`src/rtl/fft_frame_sequencer.sv`:
```
// Frame sequencer for the ping-pong FFT core: loads a frame into bank A, kicks
// the core, waits for its done edge (with a watchdog), then streams results out.
module fft_frame_sequencer #(
  parameter int N_LOG2      = 10,
  parameter int DATA_W      = 32,
  parameter bit RESULT_BANK = 1'b0,
  parameter bit BITREV_LOAD = 1'b1,
  parameter int TIMEOUT_CYC = 65535
) (
  input  logic              clk,
  input  logic              rst,
  input  logic              s_valid,
  output logic              s_ready,
  input  logic [DATA_W-1:0] s_data,
  output logic              m_valid,
  input  logic              m_ready,
  output logic [DATA_W-1:0] m_data,
  output logic              m_last,
  output logic              fft_start,
  input  logic              fft_done,
  output logic              host_own,
  output logic              ram_bank,
  output logic              ram_en,
  output logic              ram_we,
  output logic [N_LOG2-1:0] ram_addr,
  output logic [DATA_W-1:0] ram_wdata,
  input  logic [DATA_W-1:0] ram_rdata,
  output logic              busy,
  output logic              err_timeout,
  output logic [15:0]       frame_cnt
);
  localparam int N    = 1 << N_LOG2;
  localparam int CW   = N_LOG2 + 1;
  localparam int WD_W = (TIMEOUT_CYC > 1) ? $clog2(TIMEOUT_CYC) : 1;

  typedef enum logic [1:0] {LOAD, START, RUN, UNLOAD} state_t;
  state_t state, state_nx;

  logic [CW-1:0]     cnt;   // sample index in LOAD, read index in UNLOAD
  logic [WD_W-1:0]   wd;
  logic              done_q;
  logic [DATA_W-1:0] fifo_data [2];
  logic [1:0]        fifo_last;
  logic              wr_ptr, rd_ptr;
  logic [1:0]        occ;
  logic              inflight, inflight_last;
  logic              accept, issue, pop, done_edge, wd_expire, last_pop;
  logic [N_LOG2-1:0] cnt_rev;

  always_comb begin
    cnt_rev = '0;
    for (int b = 0; b < N_LOG2; b++) cnt_rev[b] = cnt[N_LOG2-1-b];
  end

  assign s_ready   = (state == LOAD) && !rst;
  assign accept    = s_valid && s_ready;
  assign m_valid   = (occ != 2'd0);
  assign m_data    = fifo_data[rd_ptr];
  assign m_last    = m_valid && fifo_last[rd_ptr];
  assign pop       = m_valid && m_ready;
  assign last_pop  = pop && m_last;
  assign done_edge = fft_done && !done_q;
  assign wd_expire = (wd == WD_W'(TIMEOUT_CYC - 1));
  // Occupancy after this cycle's push/pop plus the new read must fit in 2 slots.
  assign issue     = (state == UNLOAD) && (cnt != CW'(N)) &&
                     (({1'b0, occ} + {2'b0, inflight} - {2'b0, pop}) < 3'd2);

  always_comb begin
    state_nx = state;
    case (state)
      LOAD:    if (accept && cnt == CW'(N - 1)) state_nx = START;
      START:   state_nx = RUN;
      RUN:     if (done_edge) state_nx = UNLOAD;
               else if (wd_expire) state_nx = LOAD;
      UNLOAD:  if (last_pop) state_nx = LOAD;
      default: state_nx = LOAD;
    endcase
  end

  always_comb begin
    fft_start = (state == START);
    busy      = (state != LOAD);
    host_own  = !((state == START) || (state == RUN));
    ram_bank  = (state == UNLOAD) ? RESULT_BANK : 1'b0;
    ram_en    = accept || issue;
    ram_we    = accept;
    ram_wdata = s_data;
    ram_addr  = cnt[N_LOG2-1:0];
    if (state == LOAD && BITREV_LOAD) ram_addr = cnt_rev;
  end

  always_ff @(posedge clk) begin
    if (rst) begin
      state         <= LOAD;
      cnt           <= '0;
      wd            <= '0;
      done_q        <= 1'b0;
      occ           <= '0;
      wr_ptr        <= 1'b0;
      rd_ptr        <= 1'b0;
      inflight      <= 1'b0;
      inflight_last <= 1'b0;
      err_timeout   <= 1'b0;
      frame_cnt     <= '0;
    end else begin
      state         <= state_nx;
      done_q        <= fft_done;
      inflight      <= issue;
      inflight_last <= issue && (cnt == CW'(N - 1));
      occ           <= occ + {1'b0, inflight} - {1'b0, pop};
      if (inflight) wr_ptr <= ~wr_ptr;
      if (pop)      rd_ptr <= ~rd_ptr;
      case (state)
        LOAD:   if (accept) cnt <= (cnt == CW'(N - 1)) ? '0 : cnt + 1'b1;
        START:  wd <= '0;
        RUN: begin
          wd <= wd + 1'b1;
          // A done edge coinciding with expiry takes priority over the abort.
          if (wd_expire && !done_edge) err_timeout <= 1'b1;
        end
        UNLOAD: begin
          if (issue) cnt <= cnt + 1'b1;
          if (last_pop) begin
            cnt       <= '0;
            frame_cnt <= frame_cnt + 16'd1;
          end
        end
        default: ;
      endcase
    end
  end

  always_ff @(posedge clk) begin
    if (inflight) begin
      fifo_data[wr_ptr] <= ram_rdata;
      fifo_last[wr_ptr] <= inflight_last;
    end
  end
endmodule

```
`config.mk`:
```
export PLATFORM = ihp-sg13g2
export DESIGN_NAME = fft_frame_sequencer
export DESIGN_NICKNAME = d
export VERILOG_FILES = /design/src/rtl/fft_frame_sequencer.sv
export SDC_FILE = /design/constraint.sdc
export NUM_CORES = 1
export LEC_CHECK = 0
export BUFFER_PORTS_ARGS = -buffer_cell sg13g2_buf_2
export CORE_MARGIN = 24
export CORE_UTILIZATION = 55
export DETAILED_ROUTE_END_ITERATION = 8
export PLACE_DENSITY = 0.83
export SYNTH_ARGS = -nofsm -noshare
export SYNTH_HDL_FRONTEND = slang
export SYNTH_SLANG_ARGS = --single-unit
```
`constraint.sdc`:
```
create_clock -name clk -period 1.6 [get_ports clk]
set_clock_uncertainty 0.15 [all_clocks]
set_input_delay 0.16 -clock clk [delete_from_list [all_inputs] [get_ports clk]]
set_output_delay 0.16 -clock clk [all_outputs]
set_load 0.01 [all_outputs]
```
==> results.env, run 1 <==
IO_PINS=169
GRT_MAX_DEGREE=17
VIOLATIONS='max-fanout violations'
DETAILEDROUTE.FIRSTPASSITERATIONCOUNT=4
DESIGN.FINAL.NETS=946
CHIPHEIGHT_UM=193
CLOCKBUFFERDEPTH=3
NUMBER_OF_PLACEMENT_ROWS=37
DRTANTENNAVIOLNETS=0
MAX-VDD-IR-DROP_V=0.0159
R2R-END='frame_cnt[14]$_SDFFE_PP0P_'
HOLD_PATH.STARTPOINT='err_timeout$_SDFFE_PP0P_'
RSZ0062_AT_GRT='true'
CLK_PIN_SLEW_NS=0.02
CTS_TREE='done'
HPWL_UM=16300
FIRST_GLOBAL_VIAS=5362
YOSYS.AREA.TOP_TYPE_SHARE_PCT=50.9
SYNTH.FF_LATCH_COUNT=120
INITIAL_CORE_UTIL_PCT=57.0
GRT_PASS1_WL_UM=37200
NUMCLOCKSINKS=120
YOSYS_WARNINGS=1
DRT_FIRST_ITER_VIOLATIONS=266
STATUS='finished with violations'
PORT_BUFFERS=103
TIMING.HOLD.WORST_PATH_DEPTH=2
NETLIST_INSTANCES=603
MAIN_AREA_CONTRIBUTORS_AFTER_SYNTHESIS='sg13g2_dfrbpq_1 51%, sg13g2_mux2_1 18%, sg13g2_buf_1 3.5%'
FINALWIRELENGTH_UM=24200
DP_SLACK_NS=0.146
MAX_SLEW.WORST_PIN.SLEW_NS=0.407
LAYOUT.CELLS.MOST_COMMON='sg13g2_tiehi'
AVGVIACOUNTPERCELL=5.84
LEAKAGEPOWER_nW=462
FRACTION_OF_FINAL_LAYOUT_CELLS_WITH_DRIVE_STRENGTH_GREATER_THAN_1_PCT=20.8
FMAX_MHz=653
GRT.TOTAL_USAGE_PCT=8.72
DRV_FANOUT=1
LATEST_CLOCK_ARRIVAL_WITHIN_THE_WORST_SKEW_PAIR_NS=0.36
WORSTPATHARRIVAL_NS=1.22
LAYOUT_COMMON_CELLS='120 x sg13g2_tiehi, 117 x sg13g2_mux2_1, 114 x sg13g2_dfrbpq_1'
SEQUENTIAL_AREA_SHARE_AFTER_SYNTHESIS_PCT=50.9
FINAL_SLEW_VIOL_COUNT=0
CRITICALPATHCATEGORY='register to primary output'
TNS_NS=0
WORSTSETUPENDPOINTTYPE='primary output'
FINALWEIGHTEDCONGESTION=0.539
REMAINING_DRC_ERRORS=0
HOLD_CLASS='register to register'
CTS_BUFFERS=49
NETLIST-CELL-TYPE-COUNT=36
FINAL.MIN_CLOCK_PERIOD_NS=1.53
DIE_OUTLINE_AREA_MM2=0.0372
SYNTH.CELL_AREA_MM2=0.0116
CTS-ROOT-BUF='sg13g2_buf_8'
MAXCAPVIOLATIONS=0
PWR_CELL_AREA_mW_PER_MM2=616
CLOCK_TREE.HTREE_LEVEL_COUNT=5
YS.FLOP_TYPE='sg13g2_dfrbpq_1'
TIMING.CRITICAL_PATH.REQUIRED_NS=1.29
SYNTH_AREA_PER_CELL_UM2=19.2
FINALSETUPVIOLATIONS=0
VIAS=5153
RR_STARTPOINT='frame_cnt[1]$_SDFFE_PP0P_'
DEPTH_OF_THE_WORST_REGISTER_TO_REGISTER_PATH=6
SETUP.WORST_PATH.START_CLASS='register'
SYN2LAYOUT_AREA_GROWTH_PCT=30.5
FINAL_CORE_UTILIZATION_PCT=74.4
DIE-WIDTH_UM=193
TAPCELL.INSERTED=0
FINAL-HOLD-VIOLATION-COUNT=0
COREAREA_MM2=0.0203
REG2REG_SETUP_SLACK_NS=0.15
MAX-SLEW-MARGIN-REL_PCT=83.8
TERMINATING_PIN_OF_THE_WORST_HOLD_PATH='err_timeout$_SDFFE_PP0P_'
POST_DRT_WL_PER_CELL_UM=27.4
ANTENNA-DIODE-COUNT=0
GRT_ANTENNA_BEFORE_REPAIR=0
FINAL_CRITICAL_PATH_SETUP_SLACK_NS=0.0693
POST-ROUTE-PERIOD-UTIL_PCT=95.7
GRT_OVERFLOW_TOTAL=0
WORST-PATH-MAX-FANOUT=7
SYNTH_LARGEST_AREA_CELL='sg13g2_dfrbpq_1'
## sequential cells by signal, summed over array words and instances, names as in the netlist, named ones only
signal / flops
cnt: 11
done_q: 1
err_timeout: 1
fifo_data: 64
fifo_last: 2
frame_cnt: 16
inflight: 1
inflight_last: 1
occ: 2
rd_ptr: 1
state: 2
wd: 16
wr_ptr: 1
## cell usage after synthesis (all sizes together), types with 6 or more instances
master    n
nand2b   10
nor2     42
nand2    27
a21oi    25
a21o      6
nor2b    14
mux2    117
buf      83
o21ai    21
inv      10
dfrbpq  120
and4      8
a22oi     7
xor2     15
nor3     13
nand3    22
nand4    11
and2     21
nor4     10
## metrics by stage
stage | instances | total power [mW] | hold slack (ns) | instance area [µm²]
after global routing | 883 | 9.57 | 0.160 | 15100
final | 883 | 9.29 | 0.156 | 15100
after detailed placement | 786 | 5.06 | 0.157 | 12900
after global placement | 786 | 5.03 | 0.153 | 12900
after floorplan | 722 | 4.83 | 0.100 | 12400
after CTS | 880 | 9.27 | 0.160 | 15000
## area by class of cell
class                   count  area, µm²
flip-flops and latches    120       5890
fillers                   769       5190
multi-input cells         387       4790
repair buffers            188       1920
clock buffers              49       1500
tie cells                 121        878
inverters                  10       54.4
clock inverters             8       43.5
## per-layer routing
layer | share of wire [%] | wire length (µm) | vias to the layer above | GRT usage [%]
Metal1 | - | - | 2581 | -
Metal2 | 54 | 13000 | 2397 | 23.1
Metal5 | 0 | 0 | - | 0
Metal4 | 5.0 | 1200 | 0 | 0.676
Metal3 | 41 | 9930 | 175 | 12.4
## where the power goes
group | internal (mW) | switching (mW)
logic | 0.380 | 0.330
clock network | 2.97 | 1.18
registers | 4.33 | 0.0923
total | 7.68 | 1.61
## timing repair
item                                   4_1_cts  5_1_grt
gates resized for setup                      7       14
pin swaps                                    1        3
hold buffers                                36        0
setup buffers                                1        3
setup endpoints to repair                    7       24
endpoints found under the hold margin       81        0
cloned                                       0        0
## critical path, cell delays in order, from the launching register on
cell and delay (ns):
sg13g2_dfrbpq_2 0.21, sg13g2_nor4_2 0.15, sg13g2_nand4_1 0.14, sg13g2_nand3_1 0.10
sg13g2_buf_4 0.12, sg13g2_nand2_2 0.05, sg13g2_buf_2 0.09
## logic make-up after synthesis
group | count (synthesis) | synth area share (%)
multiplexers | 117 | 18.4
flip-flops | 120 | 50.9
AND/OR/NAND/NOR | 192 | 15.4
AO/OA/AOI/OAI | 61 | 5.23
XOR/XNOR | 17 | 2.14
other | 2 | 0.126
buffers and inverters | 94 | 7.88
## how the worst max path moves through the flow
stage,startpoint,end,slack [ns],cells after the start
floorplan,frame_cnt[2]$_SDFFE_PP0P_,frame_cnt[11]$_SDFFE_PP0P_,0.27,7
global placement,inflight$_SDFF_PP0_,fifo_data[0][14]$_DFFE_PP_,0.19,3
detailed placement,m_ready,frame_cnt[4]$_SDFFE_PP0P_,0.15,7
CTS,cnt[2]$_SDFFE_PP0P_,ram_en,0.003,6
global route,cnt[2]$_SDFFE_PP0P_,ram_en,-0.02,6
finish,cnt[2]$_SDFFE_PP0P_,ram_en,0.07,6
No activity file was read; power rests on OpenSTA's default activity.
==> run 2: changes to the inputs <==
Settings changed: BUFFER_PORTS_ARGS -buffer_cell sg13g2_buf_2 to default, CORE_UTILIZATION 55 to 63, DONT_BUFFER_PORTS from default to 1.
==> results.env, run 2 (synthesis gave the netlist of run 1 again) <==
STATUS='finished with violations'
VIOLATIONS='max-fanout violations'
GRT_ANTENNA_BEFORE_REPAIR=0  # unchanged
FRACTION_OF_FINAL_LAYOUT_CELLS_WITH_DRIVE_STRENGTH_GREATER_THAN_1_PCT=11.0  # -9.8 points
FINALWIRELENGTH_UM=23100  # -4.3%
HPWL_UM=15100  # -7.4%
DIE-WIDTH_UM=183  # -4.9%
WORSTSETUPENDPOINTTYPE='primary output'
COREAREA_MM2=0.0179  # -12%
IO_PINS=169  # unchanged
GRT_MAX_DEGREE=26  # +9
CLOCKBUFFERDEPTH=3  # unchanged
AVGVIACOUNTPERCELL=6.04  # +3.5%
MAX-VDD-IR-DROP_V=0.00466  # -71%
FINAL-HOLD-VIOLATION-COUNT=0  # unchanged
DETAILEDROUTE.FIRSTPASSITERATIONCOUNT=4  # unchanged
N_FILL_CELL=690  # -10%
HOLD_CLASS='input port to register'
FIRST_GLOBAL_VIAS=5010  # -6.6%
LAYOUT.CELLS.MOST_COMMON='sg13g2_tiehi'
POST-LAYOUT-TOTAL-POWER_mW=7.43  # -20%
SETUP.WORST_PATH.START_CLASS='register'
REMAINING_DRC_ERRORS=0  # unchanged
LAYOUT_COMMON_CELLS='120 x sg13g2_tiehi, 117 x sg13g2_mux2_1, 111 x sg13g2_dfrbpq_1'
DESIGN.FINAL.NETS=870  # -8.0%
LATEST_CLOCK_ARRIVAL_WITHIN_THE_WORST_SKEW_PAIR_NS=0.42  # +0.06 ns
PLACEDINSTANCEAREA_MM2=0.0119  # -7.4%
INITIAL_CORE_UTIL_PCT=64.5  # +7.5 points
TERMINATING_PIN_OF_THE_WORST_HOLD_PATH='occ[0]$_SDFF_PP0_'
NUMBER_OF_PLACEMENT_ROWS=35  # -5.4%
NUMCLOCKSINKS=120  # unchanged
HOLDBUFCOUNTCTS=58  # +61%
TIMING.CRITICAL_PATH.REQUIRED_NS=1.29  # about the same
CLK_PIN_SLEW_NS=0.04  # +0.02 ns
TNS_NS=0  # unchanged
PWR_CELL_AREA_mW_PER_MM2=534  # -13%
TAPCELL.INSERTED=0  # unchanged
R2R-END='inflight_last$_SDFF_PP0_'
CHIPHEIGHT_UM=183  # -4.9%
TOPROUTINGLAYERUSED='Metal4'
CLOCK_TREE.HTREE_LEVEL_COUNT=5  # unchanged
WIRELENGTH_METAL2_UM=13100  # +0.35%
RR_STARTPOINT='cnt[1]$_SDFFE_PP0P_'
MAXCAPVIOLATIONS=0  # unchanged
SYN2LAYOUT_AREA_GROWTH_PCT=20.4
TOP_REGS='fifo_data (64), frame_cnt (16), wd (16)'
PORT_BUFFERS=0  # -100%
DEPTH_OF_THE_WORST_REGISTER_TO_REGISTER_PATH=4  # -2
DRTANTENNAVIOLNETS=0  # unchanged
MAX-SLEW-MARGIN-REL_PCT=85.3  # +1.5 points
CTS_TREE='done'
HOLD_PATH.STARTPOINT='rst'
WORSTPATHARRIVAL_NS=1.25  # +0.03 ns
ANTENNA-DIODE-COUNT=0  # unchanged
LARGEST_REGISTER='fifo_data'
MAX_SLEW.WORST_PIN.SLEW_NS=0.369  # -0.0380 ns
LEAKAGEPOWER_nW=352  # -24%
POST-ROUTE-PERIOD-UTIL_PCT=97.4  # +1.7 points
GRT_OVERFLOW_TOTAL=0  # unchanged
CTS_BUFFERS=49  # unchanged
FINALSETUPVIOLATIONS=0  # unchanged
CRITICALPATHCATEGORY='register to primary output'
FINAL.MIN_CLOCK_PERIOD_NS=1.56  # +0.0275 ns
TIMING.HOLD.WORST_PATH_DEPTH=2  # unchanged
FINALWEIGHTEDCONGESTION=0.550  # +2.0%
CRITICAL_PATH_CELL_WITH_THE_HIGHEST_STAGE_DELAY='sg13g2_dfrbpq_2'
DRT_FIRST_ITER_VIOLATIONS=265  # -0.38%
DIE_OUTLINE_AREA_MM2=0.0337  # -9.6%
GRT_PASS1_WL_UM=35400  # -4.8%
WORST-PATH-MAX-FANOUT=8  # +1
FINAL_CRITICAL_PATH_SETUP_SLACK_NS=0.0418  # -0.0275 ns
ROUTED-WL-METAL3_UM=9550  # -3.9%
CRITICAL_PATH.STARTPOINT='cnt[7]$_SDFFE_PP0P_'
CPPEAKSTAGEDELAY_NS=0.23  # +0.02 ns
VIAS=4874  # -5.4%
CTS-ROOT-BUF='sg13g2_buf_4'
FMAX_MHz=642  # -1.8%
POST_DRT_WL_PER_CELL_UM=28.7  # +4.7%
FINAL_SLEW_VIOL_COUNT=0  # unchanged
LARGEST_REGISTER_FF_COUNT=64  # unchanged
GRT.TOTAL_USAGE_PCT=9.17  # +0.45 points
DP_SLACK_NS=0.127  # -0.0193 ns
CRIT_CHAIN='nor3_1 -> nand4_1 -> nand3_1 -> buf_4 -> nand2_2'
REG2REG_SETUP_SLACK_NS=0.07  # -0.08 ns
DRV_FANOUT=1  # unchanged
AREA_OF_ALL_PLACED_CELLS_WITHOUT_FILLERS_MM2=0.0139  # -7.8%
DETAILROUTE.WIRELENGTH.METAL4_UM=509  # -58%
[run 2: metrics by stage]
step / cells / hold WS, ns / util, %
final: 807 / 0.00868 / 77.7
after global routing: 807 / -0.00760 / 77.7
after CTS: 799 / 0.00624 / 77.1
after detailed placement: 682 / 0.0838 / 66.5
after global placement: 682 / 0.0849 / 66.5
after floorplan: 722 / 0.100 / -
[run 2: power by group]
part | switching (mW) | internal (mW)
sequential | 0.0884 | 4.32
clock | 0.958 | 1.50
combinational | 0.281 | 0.289
total | 1.33 | 6.11
[run 2: metal layers]
metal	global-route usage, %	vias to the layer above
Metal5	0	-
Metal2	24.7	2339
Metal3	13.3	107
Metal1	-	2428
Metal4	0.0134	0
[run 2: cell type report]
cell class                      count  area, µm²  area share, %
Clock buffer                       49        856           6.16
Clock inverter                      8       43.5          0.313
Inverter                           10       56.2          0.404
Multi-Input combinational cell    387       4800           34.5
Sequential cell                   120       5890           42.4
Tie cell                          121        878           6.31
Timing Repair Buffer              112       1390           9.98
[run 2: how the worst max path moves through the flow]
| stage | slack [ns] | end |
|---|---|---|
| 2_1_floorplan | 0.27 | frame_cnt[11]$_SDFFE_PP0P_ |
| 3_3_place_gp | 0.18 | frame_cnt[4]$_SDFFE_PP0P_ |
| 3_5_place_dp | 0.13 | frame_cnt[7]$_SDFFE_PP0P_ |
| 4_1_cts | -0.02 | ram_addr[4] |
| 5_1_grt | -0.04 | ram_en |
| 6_report | 0.04 | ram_en |
[run 2: repair_timing]
| item | CTS | global route |
|---|---|---|
| gates cloned | 0 | 0 |
| hold endpoints to repair | 111 | 5 |
| endpoints found under the setup margin | 12 | 31 |
| gates resized for setup | 10 | 20 |
| setup buffers | 2 | 5 |
| pin swaps | 1 | 6 |
[run 2: critical path: cells and delay by family (launching register included)]
family	cells	cell delay, ns
flip-flops	1	0.23
AND/OR/NAND/NOR	4	0.49
buffers and inverters	1	0.11
==> run 3: changes to the inputs <==
Settings changed: REMOVE_ABC_BUFFERS from default to 1.
==> results.env, run 3 (synthesis gave the netlist of run 1 again) <==
STATUS='finished with violations'
VIOLATIONS='max-fanout violations'
DEPTH_OF_THE_WORST_REGISTER_TO_REGISTER_PATH=6  # +2
CLOCK_TREE.HTREE_LEVEL_COUNT=5  # unchanged
MAX_SLEW.WORST_PIN.SLEW_NS=0.370  # +0.00103 ns
INITIAL_CORE_UTIL_PCT=64.5  # unchanged
WORSTPATHARRIVAL_NS=1.26  # about the same
FINALWEIGHTEDCONGESTION=0.557  # +1.3%
RSZ0062_AT_GRT='true'
LAYOUT_COMMON_CELLS='120 x sg13g2_tiehi, 117 x sg13g2_mux2_1, 112 x sg13g2_dfrbpq_1'
GRT_MAX_DEGREE=26  # unchanged
FRACTION_OF_FINAL_LAYOUT_CELLS_WITH_DRIVE_STRENGTH_GREATER_THAN_1_PCT=11.0  # -0.070 points
POST_LAYOUT_NONFILLER_INSTANCES=803  # -0.50%
SYN2LAYOUT_AREA_GROWTH_PCT=20.3  # about the same
FINAL_CORE_UTILIZATION_PCT=77.6  # about the same
CLOCKBUFFERDEPTH=3  # unchanged
LARGEST_REGISTER_FF_COUNT=64  # unchanged
DRV_FANOUT=1  # unchanged
CTS_BUFFERS=49  # unchanged
GRT.TOTAL_USAGE_PCT=9.34  # +0.17 points
DETAILEDROUTE.FIRSTPASSITERATIONCOUNT=4  # unchanged
WIRELENGTH_METAL2_UM=13300  # +1.3%
DRT_FIRST_ITER_VIOLATIONS=341  # +29%
TOP_REGS='fifo_data (64), frame_cnt (16), wd (16)'
CPPEAKSTAGEDELAY_NS=0.22  # about the same
POST_DRT_WL_PER_CELL_UM=29.5  # +3.0%
DETAILROUTE.WIRELENGTH.METAL4_UM=289  # -43%
GRT_OVERFLOW_TOTAL=0  # unchanged
IO_PINS=169  # unchanged
CRITICAL_PATH_CELL_WITH_THE_HIGHEST_STAGE_DELAY='sg13g2_dfrbpq_2'
FINAL_SLEW_VIOL_COUNT=0  # unchanged
GRT.METAL3_USAGE_PCT=14.0  # +0.66 points
REG2REG_SETUP_SLACK_NS=0.08  # about the same
FINAL.MIN_CLOCK_PERIOD_NS=1.57  # +0.0167 ns
VIAS=4828  # -0.94%
CRITICALPATHCATEGORY='register to primary output'
REMAINING_DRC_ERRORS=0  # unchanged
DIE_OUTLINE_AREA_MM2=0.0337  # unchanged
GRT_PASS1_WL_UM=35800  # +1.1%
TIMING.CRITICAL_PATH.REQUIRED_NS=1.29  # about the same
USE_METAL4_PCT=0  # -0.013 points
WORST-PATH-MAX-FANOUT=7  # -1
ANTENNA-DIODE-COUNT=0  # unchanged
AREA_OF_ALL_PLACED_CELLS_WITHOUT_FILLERS_MM2=0.0139  # about the same
ROUTED-WL-METAL3_UM=9880  # +3.4%
USE_METAL2_PCT=24.1  # -0.55 points
DIE-WIDTH_UM=183  # unchanged
LATEST_CLOCK_ARRIVAL_WITHIN_THE_WORST_SKEW_PAIR_NS=0.42  # about the same
DESIGN.FINAL.NETS=866  # -0.46%
HPWL_UM=16200  # +7.5%
FIRST_GLOBAL_VIAS=5005  # -0.10%
PLACEDCELLCOUNT=679  # -0.44%
FINALWIRELENGTH_UM=23700  # +2.5%
SETUP.WORST_PATH.START_CLASS='register'
PORT_BUFFERS=0  # unchanged
GRT_ANTENNA_BEFORE_REPAIR=0  # unchanged
LEAKAGEPOWER_nW=354  # +0.43%
CRIT_CHAIN='nor4_2 -> nand4_1 -> nand3_1 -> buf_2 -> nand2_2'
CTS_TREE='done'
TIMING.HOLD.WORST_PATH_DEPTH=2  # unchanged
HOLD_CLASS='input port to register'
LARGEST_REGISTER='fifo_data'
CLK_PIN_SLEW_NS=0.04  # about the same
GRT_MOST_USED_LAYER='Metal2'
LAYOUT.CELLS.MOST_COMMON='sg13g2_tiehi'
FINAL-HOLD-VIOLATION-COUNT=0  # unchanged
FINALSETUPVIOLATIONS=0  # unchanged
WORSTSETUPENDPOINTTYPE='primary output'
DRTANTENNAVIOLNETS=0  # unchanged
POST-ROUTE-PERIOD-UTIL_PCT=98.4  # +1.0 points
COREAREA_MM2=0.0179  # unchanged
TAPCELL.INSERTED=0  # unchanged
POST-LAYOUT-TOTAL-POWER_mW=7.40  # -0.41%
CTS-ROOT-BUF='sg13g2_buf_4'
HOLD_WS_NS=0.0144  # +0.00575 ns
AVGVIACOUNTPERCELL=6.01  # -0.45%
FMAX_MHz=635  # -1.1%
MAX-SLEW-MARGIN-REL_PCT=85.3  # about the same
NUMBER_OF_PLACEMENT_ROWS=35  # unchanged
PWR_CELL_AREA_mW_PER_MM2=533  # -0.34%
MAX-VDD-IR-DROP_V=0.00625  # +34%
CHIPHEIGHT_UM=183  # unchanged
NUMCLOCKSINKS=120  # unchanged
PLACEDINSTANCEAREA_MM2=0.0119  # about the same
MAXCAPVIOLATIONS=0  # unchanged
run 3: worst paths after layout:
kind                                                  end                       from
worst min register to register  fifo_data[1][6]$_DFFE_PP_  fifo_data[1][6]$_DFFE_PP_
worst min-delay path                    done_q$_SDFF_PP0_                        rst
worst max-delay path                               ram_en        cnt[2]$_SDFFE_PP0P_
worst max register to register  frame_cnt[2]$_SDFFE_PP0P_      state[1]$_SDFFE_PP0P_
run 3: where the power goes:
group / internal [mW] / total, mW / switching, mW
Sequential: 4.32 / 4.40 / 0.0827
Clock: 1.50 / 2.42 / 0.925
Combinational: 0.296 / 0.579 / 0.283
run 3: area by class of cell:
cell class	count	area, µm²
clock buffers	49	856
clock inverters	8	43.5
fillers	672	4010
inverters	10	54.4
multi-input cells	387	4780
flip-flops and latches	120	5890
tie cells	121	878
repair buffers	108	1400
run 3: repair_timing:
item / 4_1_cts / 5_1_grt
endpoints found under the hold margin: 111 / 0
endpoints found under the setup margin: 11 / 42
gates cloned: 0 / 0
setup buffers: 1 / 5
pin swaps: 2 / 4
gates resized for setup: 11 / 14
hold buffers: 57 / 0
run 3: through the flow:
stage,setup slack [ns],setup TNS [ns]
global placement,0.161,0
global route,-0.0438,-0.0438
detailed placement,0.0976,0
finish,0.0251,0
CTS,-0.0176,-0.0176
floorplan,-0.309,-11.58
run 3: layer usage:
metal | up-vias | part of all wire (%)
Metal5 | - | 1.2
Metal4 | 22 | 1.2
Metal3 | 107 | 42
Metal2 | 2284 | 56
Metal1 | 2415 | -
run 3: critical path, delay by kind of cell, from the launching register on:
family / cells / cell delay, ns
AND/OR/NAND/NOR: 4 / 0.51
buffers and inverters: 1 / 0.11
flip-flops: 1 / 0.22
